===== config.mk =====
export PLATFORM = asap7
export DESIGN_NAME = lif_neuron_scheduler_flat
export DESIGN_NICKNAME = d
export VERILOG_FILES = /design/src/rtl/lif_neuron_scheduler_if.sv /design/src/rtl/lif_neuron_scheduler.sv /design/src/flat_wrapper.sv
export SDC_FILE = /design/constraint.sdc
export NUM_CORES = 1
export LEC_CHECK = 0
export ABC_AREA = 1
export BUFFER_PORTS_ARGS = -buffer_cell BUFx3_ASAP7_75t_R
export CORE_MARGIN = 2
export CORE_UTILIZATION = 50
export CORNER = BC
export CTS_BUF_LIST = BUFx8_ASAP7_75t_R
export DETAILED_ROUTE_END_ITERATION = 12
export PLACE_DENSITY_LB_ADDON = 0.3
export SYNTH_ARGS = -nofsm -noshare
export SYNTH_HDL_FRONTEND = slang
export SYNTH_SLANG_ARGS = --single-unit

===== constraint.sdc =====
# times in ps, capacitances in fF
create_clock -name i_clk -period 470 [get_ports i_clk]
set_input_delay 94 -clock i_clk [delete_from_list [all_inputs] [get_ports i_clk]]
set_output_delay 94 -clock i_clk [all_outputs]
set_load 1 [all_outputs]

===== src/rtl/lif_neuron_scheduler_if.sv =====
// Frame-in / spike-vector-out handshake bundle for the LIF neuron scheduler.
// The slave side is the scheduler; the master side feeds frames and drains results.
interface lif_neuron_scheduler_if #(
  parameter int INPUTS  = 16,
  parameter int NEURONS = 4
);
  logic               x_valid;
  logic               x_ready;
  logic [INPUTS-1:0]  x_data;
  logic               spikes_valid;
  logic               spikes_ready;
  logic [NEURONS-1:0] spikes;

  modport slave (
    input  x_valid, x_data, spikes_ready,
    output x_ready, spikes_valid, spikes
  );

  modport master (
    output x_valid, x_data, spikes_ready,
    input  x_ready, spikes_valid, spikes
  );
endinterface


===== src/rtl/lif_neuron_scheduler.sv =====
// Time-multiplexes one combinational LIF core over NEURONS virtual neurons,
// keeping per-neuron weights, membrane potential and last-spike flag locally.
module lif_neuron_scheduler #(
  parameter int N_STAGES         = 4,
  parameter int INPUTS           = 2**N_STAGES,
  parameter int OUTPUT_PRECISION = N_STAGES + 2,
  parameter int NEURONS          = 4,
  parameter int THETA            = 5
) (
  input  logic                          i_clk,
  input  logic                          i_rst,
  input  logic                          i_cfg_we,
  input  logic [$clog2(NEURONS)-1:0]    i_cfg_addr,
  input  logic [INPUTS-1:0]             i_cfg_weights,
  input  logic                          i_cfg_glob_we,
  input  logic [2:0]                    i_cfg_shift,
  input  logic [OUTPUT_PRECISION-1:0]   i_cfg_minus_teta,
  input  logic                          i_clear_state,
  output logic                          o_cfg_busy,
  lif_neuron_scheduler_if.slave         s_if,
  output logic [INPUTS-1:0]             o_core_w,
  output logic [INPUTS-1:0]             o_core_x,
  output logic [2:0]                    o_core_shift,
  output logic [OUTPUT_PRECISION-1:0]   o_core_previus_u,
  output logic [OUTPUT_PRECISION-1:0]   o_core_minus_teta,
  output logic                          o_core_was_spike,
  input  logic [OUTPUT_PRECISION-1:0]   i_core_u_out,
  input  logic                          i_core_is_spike
);
  localparam int IDX_W = $clog2(NEURONS);
  localparam logic [OUTPUT_PRECISION-1:0] L_MINUS_THETA = OUTPUT_PRECISION'(-THETA);
  localparam logic [IDX_W-1:0] L_LAST_IDX = IDX_W'(NEURONS - 1);

  typedef enum logic [1:0] {
    S_IDLE = 2'd0,
    S_RUN  = 2'd1,
    S_OUT  = 2'd2
  } state_t;

  state_t                        r_state;
  state_t                        w_next_state;
  logic [IDX_W-1:0]              r_idx;
  logic [INPUTS-1:0]             r_x;
  logic [2:0]                    r_shift;
  logic [OUTPUT_PRECISION-1:0]   r_minus_teta;
  logic [NEURONS-1:0]            r_spikes;
  logic [INPUTS-1:0]             r_w_mem  [NEURONS];
  logic [OUTPUT_PRECISION-1:0]   r_u_mem  [NEURONS];
  logic                          r_ws_mem [NEURONS];
  logic                          w_last;
  logic                          w_x_ready;
  logic                          w_spikes_valid;
  logic                          w_busy;

  assign w_last = (r_idx == L_LAST_IDX);

  // state register
  always_ff @(posedge i_clk or posedge i_rst) begin
    if (i_rst) begin
      r_state <= S_IDLE;
    end else begin
      r_state <= w_next_state;
    end
  end

  // next-state logic
  always_comb begin
    w_next_state = r_state;
    case (r_state)
      S_IDLE: begin
        if (s_if.x_valid) w_next_state = S_RUN;
        else              w_next_state = S_IDLE;
      end
      S_RUN: begin
        if (w_last) w_next_state = S_OUT;
        else        w_next_state = S_RUN;
      end
      S_OUT: begin
        if (s_if.spikes_ready) w_next_state = S_IDLE;
        else                   w_next_state = S_OUT;
      end
      default: w_next_state = S_IDLE;
    endcase
  end

  // handshake and status decode
  always_comb begin
    w_x_ready      = 1'b0;
    w_spikes_valid = 1'b0;
    w_busy         = 1'b1;
    case (r_state)
      S_IDLE: begin
        w_x_ready = 1'b1;
        w_busy    = 1'b0;
      end
      S_RUN: begin
        w_busy = 1'b1;
      end
      S_OUT: begin
        w_spikes_valid = 1'b1;
      end
      default: begin
        w_busy = 1'b1;
      end
    endcase
  end

  // config, frame capture and per-neuron state writeback; config is only honoured while idle
  always_ff @(posedge i_clk or posedge i_rst) begin
    if (i_rst) begin
      r_idx        <= '0;
      r_x          <= '0;
      r_shift      <= 3'd0;
      r_minus_teta <= L_MINUS_THETA;
      r_spikes     <= '0;
      for (int n = 0; n < NEURONS; n++) begin
        r_w_mem[n]  <= '0;
        r_u_mem[n]  <= '0;
        r_ws_mem[n] <= 1'b0;
      end
    end else begin
      case (r_state)
        S_IDLE: begin
          if (i_cfg_glob_we) begin
            r_shift      <= i_cfg_shift;
            r_minus_teta <= i_cfg_minus_teta;
          end
          for (int n = 0; n < NEURONS; n++) begin
            if (i_clear_state) begin
              r_u_mem[n]  <= '0;
              r_ws_mem[n] <= 1'b0;
            end
            if (i_cfg_we && (i_cfg_addr == IDX_W'(n))) begin
              r_w_mem[n] <= i_cfg_weights;
            end
          end
          if (s_if.x_valid) begin
            r_x   <= s_if.x_data;
            r_idx <= '0;
          end
        end
        S_RUN: begin
          r_u_mem[r_idx]  <= i_core_u_out;
          r_ws_mem[r_idx] <= i_core_is_spike;
          r_spikes[r_idx] <= i_core_is_spike;
          if (w_last) r_idx <= '0;
          else        r_idx <= r_idx + IDX_W'(1);
        end
        default: begin
          r_idx <= r_idx;
        end
      endcase
    end
  end

  assign s_if.x_ready      = w_x_ready;
  assign s_if.spikes_valid = w_spikes_valid;
  assign s_if.spikes       = r_spikes;
  assign o_cfg_busy        = w_busy;

  // r_idx rests at 0 outside RUN, so the core sees neuron 0 operands there
  assign o_core_w          = r_w_mem[r_idx];
  assign o_core_x          = r_x;
  assign o_core_shift      = r_shift;
  assign o_core_previus_u  = r_u_mem[r_idx];
  assign o_core_minus_teta = r_minus_teta;
  assign o_core_was_spike  = r_ws_mem[r_idx];
endmodule

===== src/flat_wrapper.sv =====
// flat-port wrapper written by rule: the top's interface ports become plain ports
module lif_neuron_scheduler_flat 
#(
  parameter int N_STAGES         = 4,
  parameter int INPUTS           = 2**N_STAGES,
  parameter int OUTPUT_PRECISION = N_STAGES + 2,
  parameter int NEURONS          = 4,
  parameter int THETA            = 5
)
  (i_clk, i_rst, i_cfg_we, i_cfg_addr, i_cfg_weights, i_cfg_glob_we, i_cfg_shift, i_cfg_minus_teta, i_clear_state, o_cfg_busy, o_core_w, o_core_x, o_core_shift, o_core_previus_u, o_core_minus_teta, o_core_was_spike, i_core_u_out, i_core_is_spike, s_if_x_valid, s_if_x_data, s_if_spikes_ready, s_if_x_ready, s_if_spikes_valid, s_if_spikes);
  lif_neuron_scheduler_if #(.INPUTS(INPUTS), .NEURONS(NEURONS)) s_if_i ();
  input  logic i_clk;
  input  logic i_rst;
  input  logic i_cfg_we;
  input  logic [$clog2(NEURONS)-1:0] i_cfg_addr;
  input  logic [INPUTS-1:0] i_cfg_weights;
  input  logic i_cfg_glob_we;
  input  logic [2:0] i_cfg_shift;
  input  logic [OUTPUT_PRECISION-1:0] i_cfg_minus_teta;
  input  logic i_clear_state;
  output logic o_cfg_busy;
  output logic [INPUTS-1:0] o_core_w;
  output logic [INPUTS-1:0] o_core_x;
  output logic [2:0] o_core_shift;
  output logic [OUTPUT_PRECISION-1:0] o_core_previus_u;
  output logic [OUTPUT_PRECISION-1:0] o_core_minus_teta;
  output logic o_core_was_spike;
  input  logic [OUTPUT_PRECISION-1:0] i_core_u_out;
  input  logic i_core_is_spike;
  input wire logic [$bits(s_if_i.x_valid)-1:0] s_if_x_valid;
  input wire logic [$bits(s_if_i.x_data)-1:0] s_if_x_data;
  input wire logic [$bits(s_if_i.spikes_ready)-1:0] s_if_spikes_ready;
  output wire logic [$bits(s_if_i.x_ready)-1:0] s_if_x_ready;
  output wire logic [$bits(s_if_i.spikes_valid)-1:0] s_if_spikes_valid;
  output wire logic [$bits(s_if_i.spikes)-1:0] s_if_spikes;
  assign s_if_i.x_valid = s_if_x_valid;
  assign s_if_i.x_data = s_if_x_data;
  assign s_if_i.spikes_ready = s_if_spikes_ready;
  assign s_if_x_ready = s_if_i.x_ready;
  assign s_if_spikes_valid = s_if_i.spikes_valid;
  assign s_if_spikes = s_if_i.spikes;
  lif_neuron_scheduler #(.N_STAGES(N_STAGES), .INPUTS(INPUTS), .OUTPUT_PRECISION(OUTPUT_PRECISION), .NEURONS(NEURONS), .THETA(THETA)) u_core (.i_clk(i_clk), .i_rst(i_rst), .i_cfg_we(i_cfg_we), .i_cfg_addr(i_cfg_addr), .i_cfg_weights(i_cfg_weights), .i_cfg_glob_we(i_cfg_glob_we), .i_cfg_shift(i_cfg_shift), .i_cfg_minus_teta(i_cfg_minus_teta), .i_clear_state(i_clear_state), .o_cfg_busy(o_cfg_busy), .s_if(s_if_i), .o_core_w(o_core_w), .o_core_x(o_core_x), .o_core_shift(o_core_shift), .o_core_previus_u(o_core_previus_u), .o_core_minus_teta(o_core_minus_teta), .o_core_was_spike(o_core_was_spike), .i_core_u_out(i_core_u_out), .i_core_is_spike(i_core_is_spike));
endmodule

==> flow_summary.yaml, run 1 <==
synthesis:
  synth_compound_area_share_pct: 15.8
  async_flop_share_pct: 100
  ys_warn_count: 1
  synthAdderAreaFrac_pct: 0
  ys_top_cells_by_area: "DFFASRHQNx1 45%, NAND3x1 14%, NAND2x1 12%"
  yosys.cell_types.count: 19
  ys.flop_type: "DFFASRHQNx1"
  syn_avg_cell_area_sq_um: 0.144
  yosys_register_bits: 125
  ys_top_cells_by_count: "141 x NAND2x1, 132 x INVx1, 125 x DFFASRHQNx1, 92 x NAND3x1, 60 x OAI21x1"
  yosysTopAreaCellShare_pct: 44.8
  yosys.area_share.simple_pct: 29.2
  yosysMostFrequentCell: "NAND2x1"
  synth_xor_area_share_pct: 0
  synth_comb_area_leader: "simple AND/OR/NAND/NOR gates"
  syn_area_sq_um: 106
  syn_inst: 734
  yosysSeqAreaShare_pct: 44.8
  yosysTopAreaCell: "DFFASRHQNx1"
place:
  place.gp.congestion: 0.525
  port_buffers: 111
  place_area_sq_um: 120
  dpl.hpwl_microns: 1450
timing:
  post-route-period-util_pct: 76.8
  fin_tns_setup_ps: 0
  rsz0062_at_grt: "no"
  hold_viol: 0
  fmax_ghz: 2.77
  max_slew_margin_pct: 24.2
  post-route-min-period_ps: 361
  finalSetupViolCount: 0
  tightest_slew_ps: 243
  finalMaxSlewViolations: 0
  skew_ps: 2.44
pwr:
  power.share.sequential_pct: 33.8
  p_sw_share_pct: 42.8
  ir_worst_vdd_v: 0.00604
  finalPower_mw: 2.24
  p_clk_share_pct: 16.3
  power_density_nw_per_um2: 18000
  p_leak_nw: 59.9
  pwr-share-comb_pct: 49.9
  switchingPower_mw: 0.959
  p_int_mw: 1.28
drt:
  dr.pass1.iters: 4
  routedWlPerCell_microns: 2.00
  vias: 6836
  route.antenna.remaining_nets: 0
  vias_per_cell: 6.50
  drt_iter0_drc: 113
  drc: 0
  drt_wl_total_microns: 2100
finish:
  n_antenna_cell: 0
  nets: 990
  syn_to_final_growth_pct: 17.8
  finalInstanceArea_sq_um: 125
  layout-drive-gt1-share_pct: 17.2
global_route:
  grt_max_degree: 77
  grt.total_usage_pct: 7.49
  grt_overflow_total: 0
  grt_pass1_wl_microns: 3330
  grt_pass1_vias: 6301
clock_tree:
  numCtsBuffers: 17
  cts-resized-gates: 0
  clkSinkCount: 125
  cts-root-buf: "BUFx8"
  clk_latency_ps: 47
  hold_buffers: 0
  cts_max_level: 4
  cts_tree: "done"
  max-clock-path-buffers: 2
  cts.clk_slew.worst_paths_ps: 12
  cts_setup_buffers: 0
floorplanning:
  io_pins: 112
  fp-row-count: 53
  dieArea_sq_um: 344
  coreArea_sq_um: 207
  die_h_microns: 18.5
  start_util_pct: 51.1
  fp.dieW_microns: 18.5
critical_path:
  critPathCaptureType: "primary output"
  cp_max_fo: 17
  crit_type: "flop to primary output"
  required_ps: 376
  reg2regPathDepth: 5
  cp-start-kind: "flop"
  arrival_ps: 267
run_status:
  status: "finished, final reports clean"
job:
  cap_violations: 0
hold_path:
  hold_path_depth: 1
  holdCritPathClass: "flop to flop"
-- state kept, by name, indices dropped and copies added (netlist names) --
signal,cells
u_core.r_w_mem,64
u_core.r_ws_mem,4
u_core.o_core_minus_teta,6
u_core.r_state,2
u_core.r_u_mem,24
u_core.o_core_x,16
u_core.s_if.spikes,4
u_core.o_core_shift,3
u_core.r_idx,2
-- path summary, 6_finish.rpt --
| check | from | endpoint | slack [ps] |
|---|---|---|---|
| setup / recovery | u_core.r_idx[1] | o_core_w[13] | 109 |
| hold reg to reg | u_core.r_u_mem[18] | u_core.r_u_mem[18] | 38 |
| setup reg to reg | u_core.r_state[1] | u_core.r_u_mem[8] | 209 |
| min in group asynchronous | i_rst | u_core.o_core_shift[1] | 62 |
| max in group asynchronous | i_rst | u_core.r_w_mem[29] | 266 |
| hold / removal | u_core.r_u_mem[18] | u_core.r_u_mem[18] | 38 |
-- metrics by stage --
step | hold slack (ps) | cells | setup WS [ps] | util (%)
after floorplan | 37.0 | 858 | 45.9 | -
after global placement | 37.9 | 1020 | 140 | 58.1
after detailed placement | 38.1 | 1020 | 138 | 58.1
after CTS | 38.3 | 1052 | 109 | 60.1
after global routing | 39.3 | 1052 | 96.7 | 60.1
final | 38.2 | 1052 | 109 | 60.1
-- logic make-up after synthesis --
| logic type | after synthesis |
|---|---|
| AO/OA/AOI/OAI | 136 |
| other | 1 |
| AND/OR/NAND/NOR | 273 |
| buffers and inverters | 199 |
| flip-flops | 125 |
-- area by class of cell --
type | instances | area, sq um
timing repair buffer | 122 | 10.9
fill | 1082 | 82.5
multi-input combinational | 409 | 47.5
tie | 125 | 5.47
inverter | 133 | 5.88
clock buffer | 18 | 3.15
sequential | 125 | 47.4
tap | 106 | 3.09
clock inverter | 14 | 1.14
-- power groups by stage --
stage	Sequential [mW]	Combinational, mW	Clock [mW]
4_1_cts	0.758	1.13	0.367
3_3_place_gp	0.763	1.12	0
6_report	0.757	1.12	0.364
2_1_floorplan	0.755	0.863	0
5_1_grt	0.767	1.18	0.380
3_5_place_dp	0.766	1.13	0
-- layout by cell type, fill, tap and decap left out, drive strengths merged --
master	instances
TIEHI	125
AO21	19
AOI21	10
AND3	1
NAND2	145
NAND3	92
NOR2	34
DFFASRHQN	125
AOI22	46
INV	147
AO22	1
AND2	1
OAI21	60
BUF	140
-- per-layer routing --
metal / track usage (%) / wire [microns] / part of all wire, % / vias to the layer above
M1: - / - / - / 2562
M5: 2.94 / 127 / 6.1 / 2
M4: 2.73 / 183 / 8.7 / 102
M3: 14.7 / 1020 / 49 / 367
M7: 0 / 0 / 0 / -
M2: 16.4 / 764 / 36 / 3803
M6: 0 / 0 / 0 / 0
-- critical path, cell delays in order, from the launching register on --
cell	delay, ps
DFFASRHQNx1	52
INVx1	17
NOR2x1	58
BUFx6f	41
AOI22x1	19
NAND2x1	9
BUFx3	14
Power figures use the tool's default switching activity.
==> run 2, diff against run 1 <==
==> constraint.sdc (replaced) <==
# times in ps, capacitances in fF
create_clock -name i_clk -period 300 [get_ports i_clk]
set_input_delay 60 -clock i_clk [delete_from_list [all_inputs] [get_ports i_clk]]
set_output_delay 60 -clock i_clk [all_outputs]
set_load 1 [all_outputs]
==> run 2 against run 1 <==
Global-route usage about the same. First-iteration DRC count up 58%. Count of clock-buffer cells in the layout rose by 3. Sequential share of layout area is 0.28 points lower. Final area up 0.74%. Critical path type unchanged. Largest cell class unchanged.
==> flow_summary.yaml, run 2 (synthesized netlist as in run 1, its figures left out) <==
run_status:
  status: "finished, final reports clean"
timing:
  max_slew_margin_pct: 55.6
  whs_ps: 22.6
  fin_tns_setup_ps: 0
  finalSetupViolCount: 0
  finalMaxSlewViolations: 0
  tightest_slew_ps: 142
  hold_viol: 0
  skew_ps: 2.18
  post-route-min-period_ps: 280
  rsz0062_at_grt: "no"
  fmax_ghz: 3.57
  post-route-period-util_pct: 93.3
clock_tree:
  hold_buffers: 0
  cts.clk_slew.worst_paths_ps: 12
  cts_max_level: 4
  cts-root-buf: "BUFx8"
  clkSinkCount: 125
  cts_setup_buffers: 0
  max-clock-path-buffers: 2
  clk_latency_ps: 46
  numCtsBuffers: 17
  cts_tree: "done"
  cts-resized-gates: 0
pwr:
  p_leak_nw: 60.7
  power_density_nw_per_um2: 28000
  ir_worst_vdd_v: 0.00781
  finalPower_mw: 3.52
global_route:
  grt_pass1_wl_microns: 3340
  grt.total_usage_pct: 7.46
  grt_pass1_vias: 6368
  grt_max_degree: 55
  grt_overflow_total: 0
drt:
  drt-m2-wl_microns: 766
  drc: 0
  route.antenna.remaining_nets: 0
  dr_wl_m4_microns: 179
  vias_per_cell: 6.47
  dr.max_layer_used: "M5"
  drt_iter0_drc: 178
  vias: 6848
  drt_wl_total_microns: 2070
  dr.pass1.iters: 4
  m3_length_microns: 1010
  routedWlPerCell_microns: 1.95
finish:
  fill_cells: 1121
  nets: 997
  n_antenna_cell: 0
  final_cell_mix: "141 x NAND2x1, 131 x INVx1, 125 x DFFASRHQNx1, 125 x TIEHIx1, 123 x BUFx3"
  largest_reg_flops: 64
  layout_commonest_cell: "NAND2x1"
  syn_to_final_growth_pct: 18.6
  layout-drive-gt1-share_pct: 17.7
  top_register: "u_core.r_w_mem"
  final-instance-count-excl-fill: 1059
place:
  dp_cells: 1027
  port_buffers: 111
  dpl.hpwl_microns: 1450
  place.gp.congestion: 0.535
critical_path:
  critPathBufInv: 2
  r2r-end: "u_core.r_w_mem[3]"
  cpPeakStageDelay_ps: 54
  crit_type: "flop to primary output"
  regToRegSetupSlack_ps: 70
  critPathTopFamily: "flip-flops"
  path_cells: "AND2x2, BUFx6f, AOI22x1, NAND2x1, BUFx3"
  reg2regPathDepth: 5
  arrival_ps: 220
  critPathCaptureType: "primary output"
  cp-start-kind: "flop"
  r2r-start: "u_core.r_state[1]"
  crit_slowest_cell: "DFFASRHQNx1"
  required_ps: 240
  cp_max_fo: 22
hold_path:
  hold_path_depth: 3
  min_to: "u_core.o_core_minus_teta[3]"
  min-delay-start: "i_cfg_minus_teta[3]"
  holdCritPathClass: "input pin to flop"
floorplanning:
  io_pins: 112
  start_util_pct: 51.1
  die_h_microns: 18.5
  coreArea_sq_um: 207
  dieArea_sq_um: 344
  fp-row-count: 53
  fp.dieW_microns: 18.5
job:
  cap_violations: 0
## run 2: changes by cell type in the layout (fill, tap and decap cells not counted)
cell    previous run  this run
BUFx3            118       123
BUFx8             18        21
BUFx6f             4         6
INVx3              6         4
INVx5              3         1
INVx1            130       131
INVx2              4         5
INVx4              4         3
## run 2: per-stage QoR
step | cell area [sq um] | setup WS, ps | util (%)
6_report | 125 | 20.1 | 60.6
5_1_grt | 125 | 9.00 | 60.6
4_1_cts | 125 | 20.0 | 60.6
3_5_place_dp | 121 | 69.8 | 58.4
3_3_place_gp | 121 | 71.4 | 58.4
2_1_floorplan | 111 | 72.4 | -
## run 2: area by class of cell
cell class	instances	area, sq um	share of cell area, %
Multi-Input combinational cell	409	47.5	37.9
Sequential cell	125	47.4	37.8
Timing Repair Buffer	129	11.6	9.27
Inverter	133	5.88	4.68
Tie cell	125	5.47	4.36
Clock buffer	21	3.67	2.93
Tap cell	106	3.09	2.46
Clock inverter	11	0.802	0.639
## run 2: worst min-delay path, cell delays in order
cell	delay, ps
BUFx3	10
NOR2x1	7
AOI21x1	5
## run 2: worst max-delay path by stage
stage / start / endpoint / depth (start not counted)
after CTS: u_core.r_idx[1] / o_core_w[9] / 6
after floorplan: i_rst / u_core.o_core_minus_teta[0] / 1
after global routing: u_core.r_idx[0] / o_core_w[9] / 5
after detailed placement: i_cfg_we / u_core.r_w_mem[0] / 6
final: u_core.r_idx[0] / o_core_w[6] / 5
after global placement: i_cfg_we / u_core.r_w_mem[37] / 6
## run 2: per-layer routing
metal,GRT usage [%],vias to the layer above
M1,-,2576
M2,16.6,3808
M3,14.7,364
M4,2.46,100
M5,2.78,0
M6,0,0
M7,0,-
## run 2: report_power, final
| group | leakage (nW) | internal [mW] | switching [mW] | total (mW) |
|---|---|---|---|---|
| Combinational | 42.9 | 0.676 | 1.07 | 1.75 |
| Sequential | 14.1 | 1.03 | 0.152 | 1.18 |
| Clock | 3.73 | 0.331 | 0.257 | 0.587 |
==> run 3, diff against run 2 <==
--- a/config.mk
+++ b/config.mk
@@ -10,7 +10,6 @@
 export CORE_MARGIN = 2
 export CORE_UTILIZATION = 50
 export CORNER = BC
-export CTS_BUF_LIST = BUFx8_ASAP7_75t_R
 export DETAILED_ROUTE_END_ITERATION = 12
 export PLACE_DENSITY_LB_ADDON = 0.3
 export SYNTH_ARGS = -nofsm -noshare
==> constraint.sdc (replaced) <==
# times in ps, capacitances in fF
create_clock -name i_clk -period 300 [get_ports i_clk]
set_input_delay 30 -clock i_clk [delete_from_list [all_inputs] [get_ports i_clk]]
set_output_delay 30 -clock i_clk [all_outputs]
set_load 1 [all_outputs]
==> run 3 against run 2 <==
Sequential power about the same. Count of clock-buffer cells in the layout decreased by 1. Sequential cell count unchanged. Wire length increased by 7.3%. Final cell count increased by 10%. Largest cell class unchanged. Maximum frequency decreased by 3.1%. Worst hold slack got worse by 20 ps. Power increased by 3.9%. Combinational power increased by 2%.
==> flow_summary.yaml, run 3 (synthesized netlist as in run 1, its figures left out) <==
timing:
  fin_tns_setup_ps: 0
  post-route-period-util_pct: 96.3
  max_slew_margin_pct: 48.8
  skew_ps: 2.50
  tightest_slew_ps: 164
  hold_viol: 0
  rsz0062_at_grt: "no"
  whs_ps: 2.11
  post-route-min-period_ps: 289
  finalSetupViolCount: 0
  fmax_ghz: 3.46
  setup_slack_ps: 11.2
  finalMaxSlewViolations: 0
critical_path:
  crit_type: "flop to primary output"
  cp_max_fo: 21
  r2r-end: "u_core.r_w_mem[63]"
  path_cells: "AND2x2, BUFx3, AOI22x1, NAND2x1, BUFx3"
  critPathCaptureType: "primary output"
  path_common_cell: "BUFx3"
  cpPeakStageDelay_ps: 60
  r2r-start: "u_core.r_state[1]"
  cp-start-kind: "flop"
  regToRegSetupSlack_ps: 69
  crit_slowest_cell: "AND2x2"
  reg2regPathDepth: 7
  required_ps: 270
  arrival_ps: 259
pwr:
  ir_worst_vdd_v: 0.00776
  power_density_nw_per_um2: 27300
  p_leak_nw: 66.1
  finalPower_mw: 3.65
hold_path:
  min-delay-start: "i_core_u_out[1]"
  holdCritPathClass: "input pin to flop"
  min_to: "u_core.r_u_mem[1]"
  hold_path_depth: 4
global_route:
  grt_overflow_total: 0
  grt_max_degree: 66
  grt.total_usage_pct: 8.00
  grt_pass1_vias: 6931
  grt_pass1_wl_microns: 3580
finish:
  largest_reg_flops: 64
  n_antenna_cell: 0
  syn_to_final_growth_pct: 26.4
  multi_input_area_sq_um: 47.5
  final_cell_mix: "141 x NAND2x1, 130 x INVx1, 126 x BUFx3"
  layout_commonest_cell: "NAND2x1"
  regArea_sq_um: 47.4
  fill_cells: 1099
  top_register: "u_core.r_w_mem"
  layout-drive-gt1-share_pct: 26.1
  nets: 1104
  utilization_pct: 64.5
clock_tree:
  numCtsBuffers: 17
  cts-resized-gates: 0
  hold_buffers: 100
  clk_latency_ps: 61
  clkSinkCount: 125
  cts_max_level: 4
  cts.clk_slew.worst_paths_ps: 11
  cts_tree: "done"
  max-clock-path-buffers: 2
  cts_setup_buffers: 0
  cts-root-buf: "BUFx4"
place:
  dpl.hpwl_microns: 1480
  place.gp.congestion: 0.542
  port_buffers: 111
  pre_cts_slack_ps: 77.0
drt:
  drc: 0
  vias_per_cell: 6.34
  drt_iter0_drc: 77
  routedWlPerCell_microns: 1.90
  dr_wl_m4_microns: 187
  m3_length_microns: 1150
  route.antenna.remaining_nets: 0
  vias: 7396
  dr.pass1.iters: 4
  drt-m2-wl_microns: 774
  drt_wl_total_microns: 2220
floorplanning:
  io_pins: 112
  coreArea_sq_um: 207
  dieArea_sq_um: 344
  die_h_microns: 18.5
  start_util_pct: 51.1
  fp.dieW_microns: 18.5
  fp-row-count: 53
run_status:
  status: "finished, final reports clean"
job:
  cap_violations: 0
run 3: power breakdown:
| group | total [mW] | internal, mW | switching [mW] | leakage, nW |
|---|---|---|---|---|
| clock network | 0.675 | 0.388 | 0.287 | 4.49 |
| registers | 1.19 | 1.03 | 0.156 | 14.1 |
| logic | 1.79 | 0.705 | 1.09 | 47.5 |
| total | 3.65 | 2.12 | 1.53 | 66.1 |
run 3: worst max-delay path by stage:
stage | end | start | depth (start not counted)
floorplan | u_core.o_core_minus_teta[0] | i_rst | 1
global placement | o_core_previus_u[3] | u_core.r_idx[0] | 5
detailed placement | u_core.r_w_mem[2] | u_core.r_state[1] | 5
global route | o_core_previus_u[3] | u_core.r_idx[0] | 5
finish | o_core_previus_u[3] | u_core.r_idx[0] | 5
CTS | o_core_previus_u[3] | u_core.r_idx[0] | 5
run 3: area by class of cell:
class,count,share of cell area [%]
tap,106,2.31
tie,125,4.09
timing repair buffer,236,14.5
inverter,133,4.40
clock inverter,12,0.785
clock buffer,20,2.92
sequential,125,35.5
multi-input combinational,409,35.6
run 3: critical path, delay by kind of cell (launching register included):
| family | cells | cell delay [ps] |
|---|---|---|
| AO/OA/AOI/OAI | 1 | 13 |
| buffers and inverters | 2 | 54 |
| flip-flops | 1 | 53 |
| AND/OR/NAND/NOR | 2 | 70 |
run 3: routing by layer:
layer / share of wire, % / GRT usage (%) / vias up
M1: - / - / 2790
M2: 35 / 17.4 / 4112
M3: 52 / 16.8 / 403
M4: 8.4 / 2.22 / 91
M5: 4.5 / 2.42 / 0
M6: 0 / 0 / 0
M7: 0 / 0 / -
run 3: metrics by stage:
step | cells | cell area [sq um]
5_1_grt | 1166 | 134
3_5_place_dp | 1028 | 121
4_1_cts | 1160 | 133
2_1_floorplan | 858 | 111
6_report | 1166 | 134
3_3_place_gp | 1028 | 121
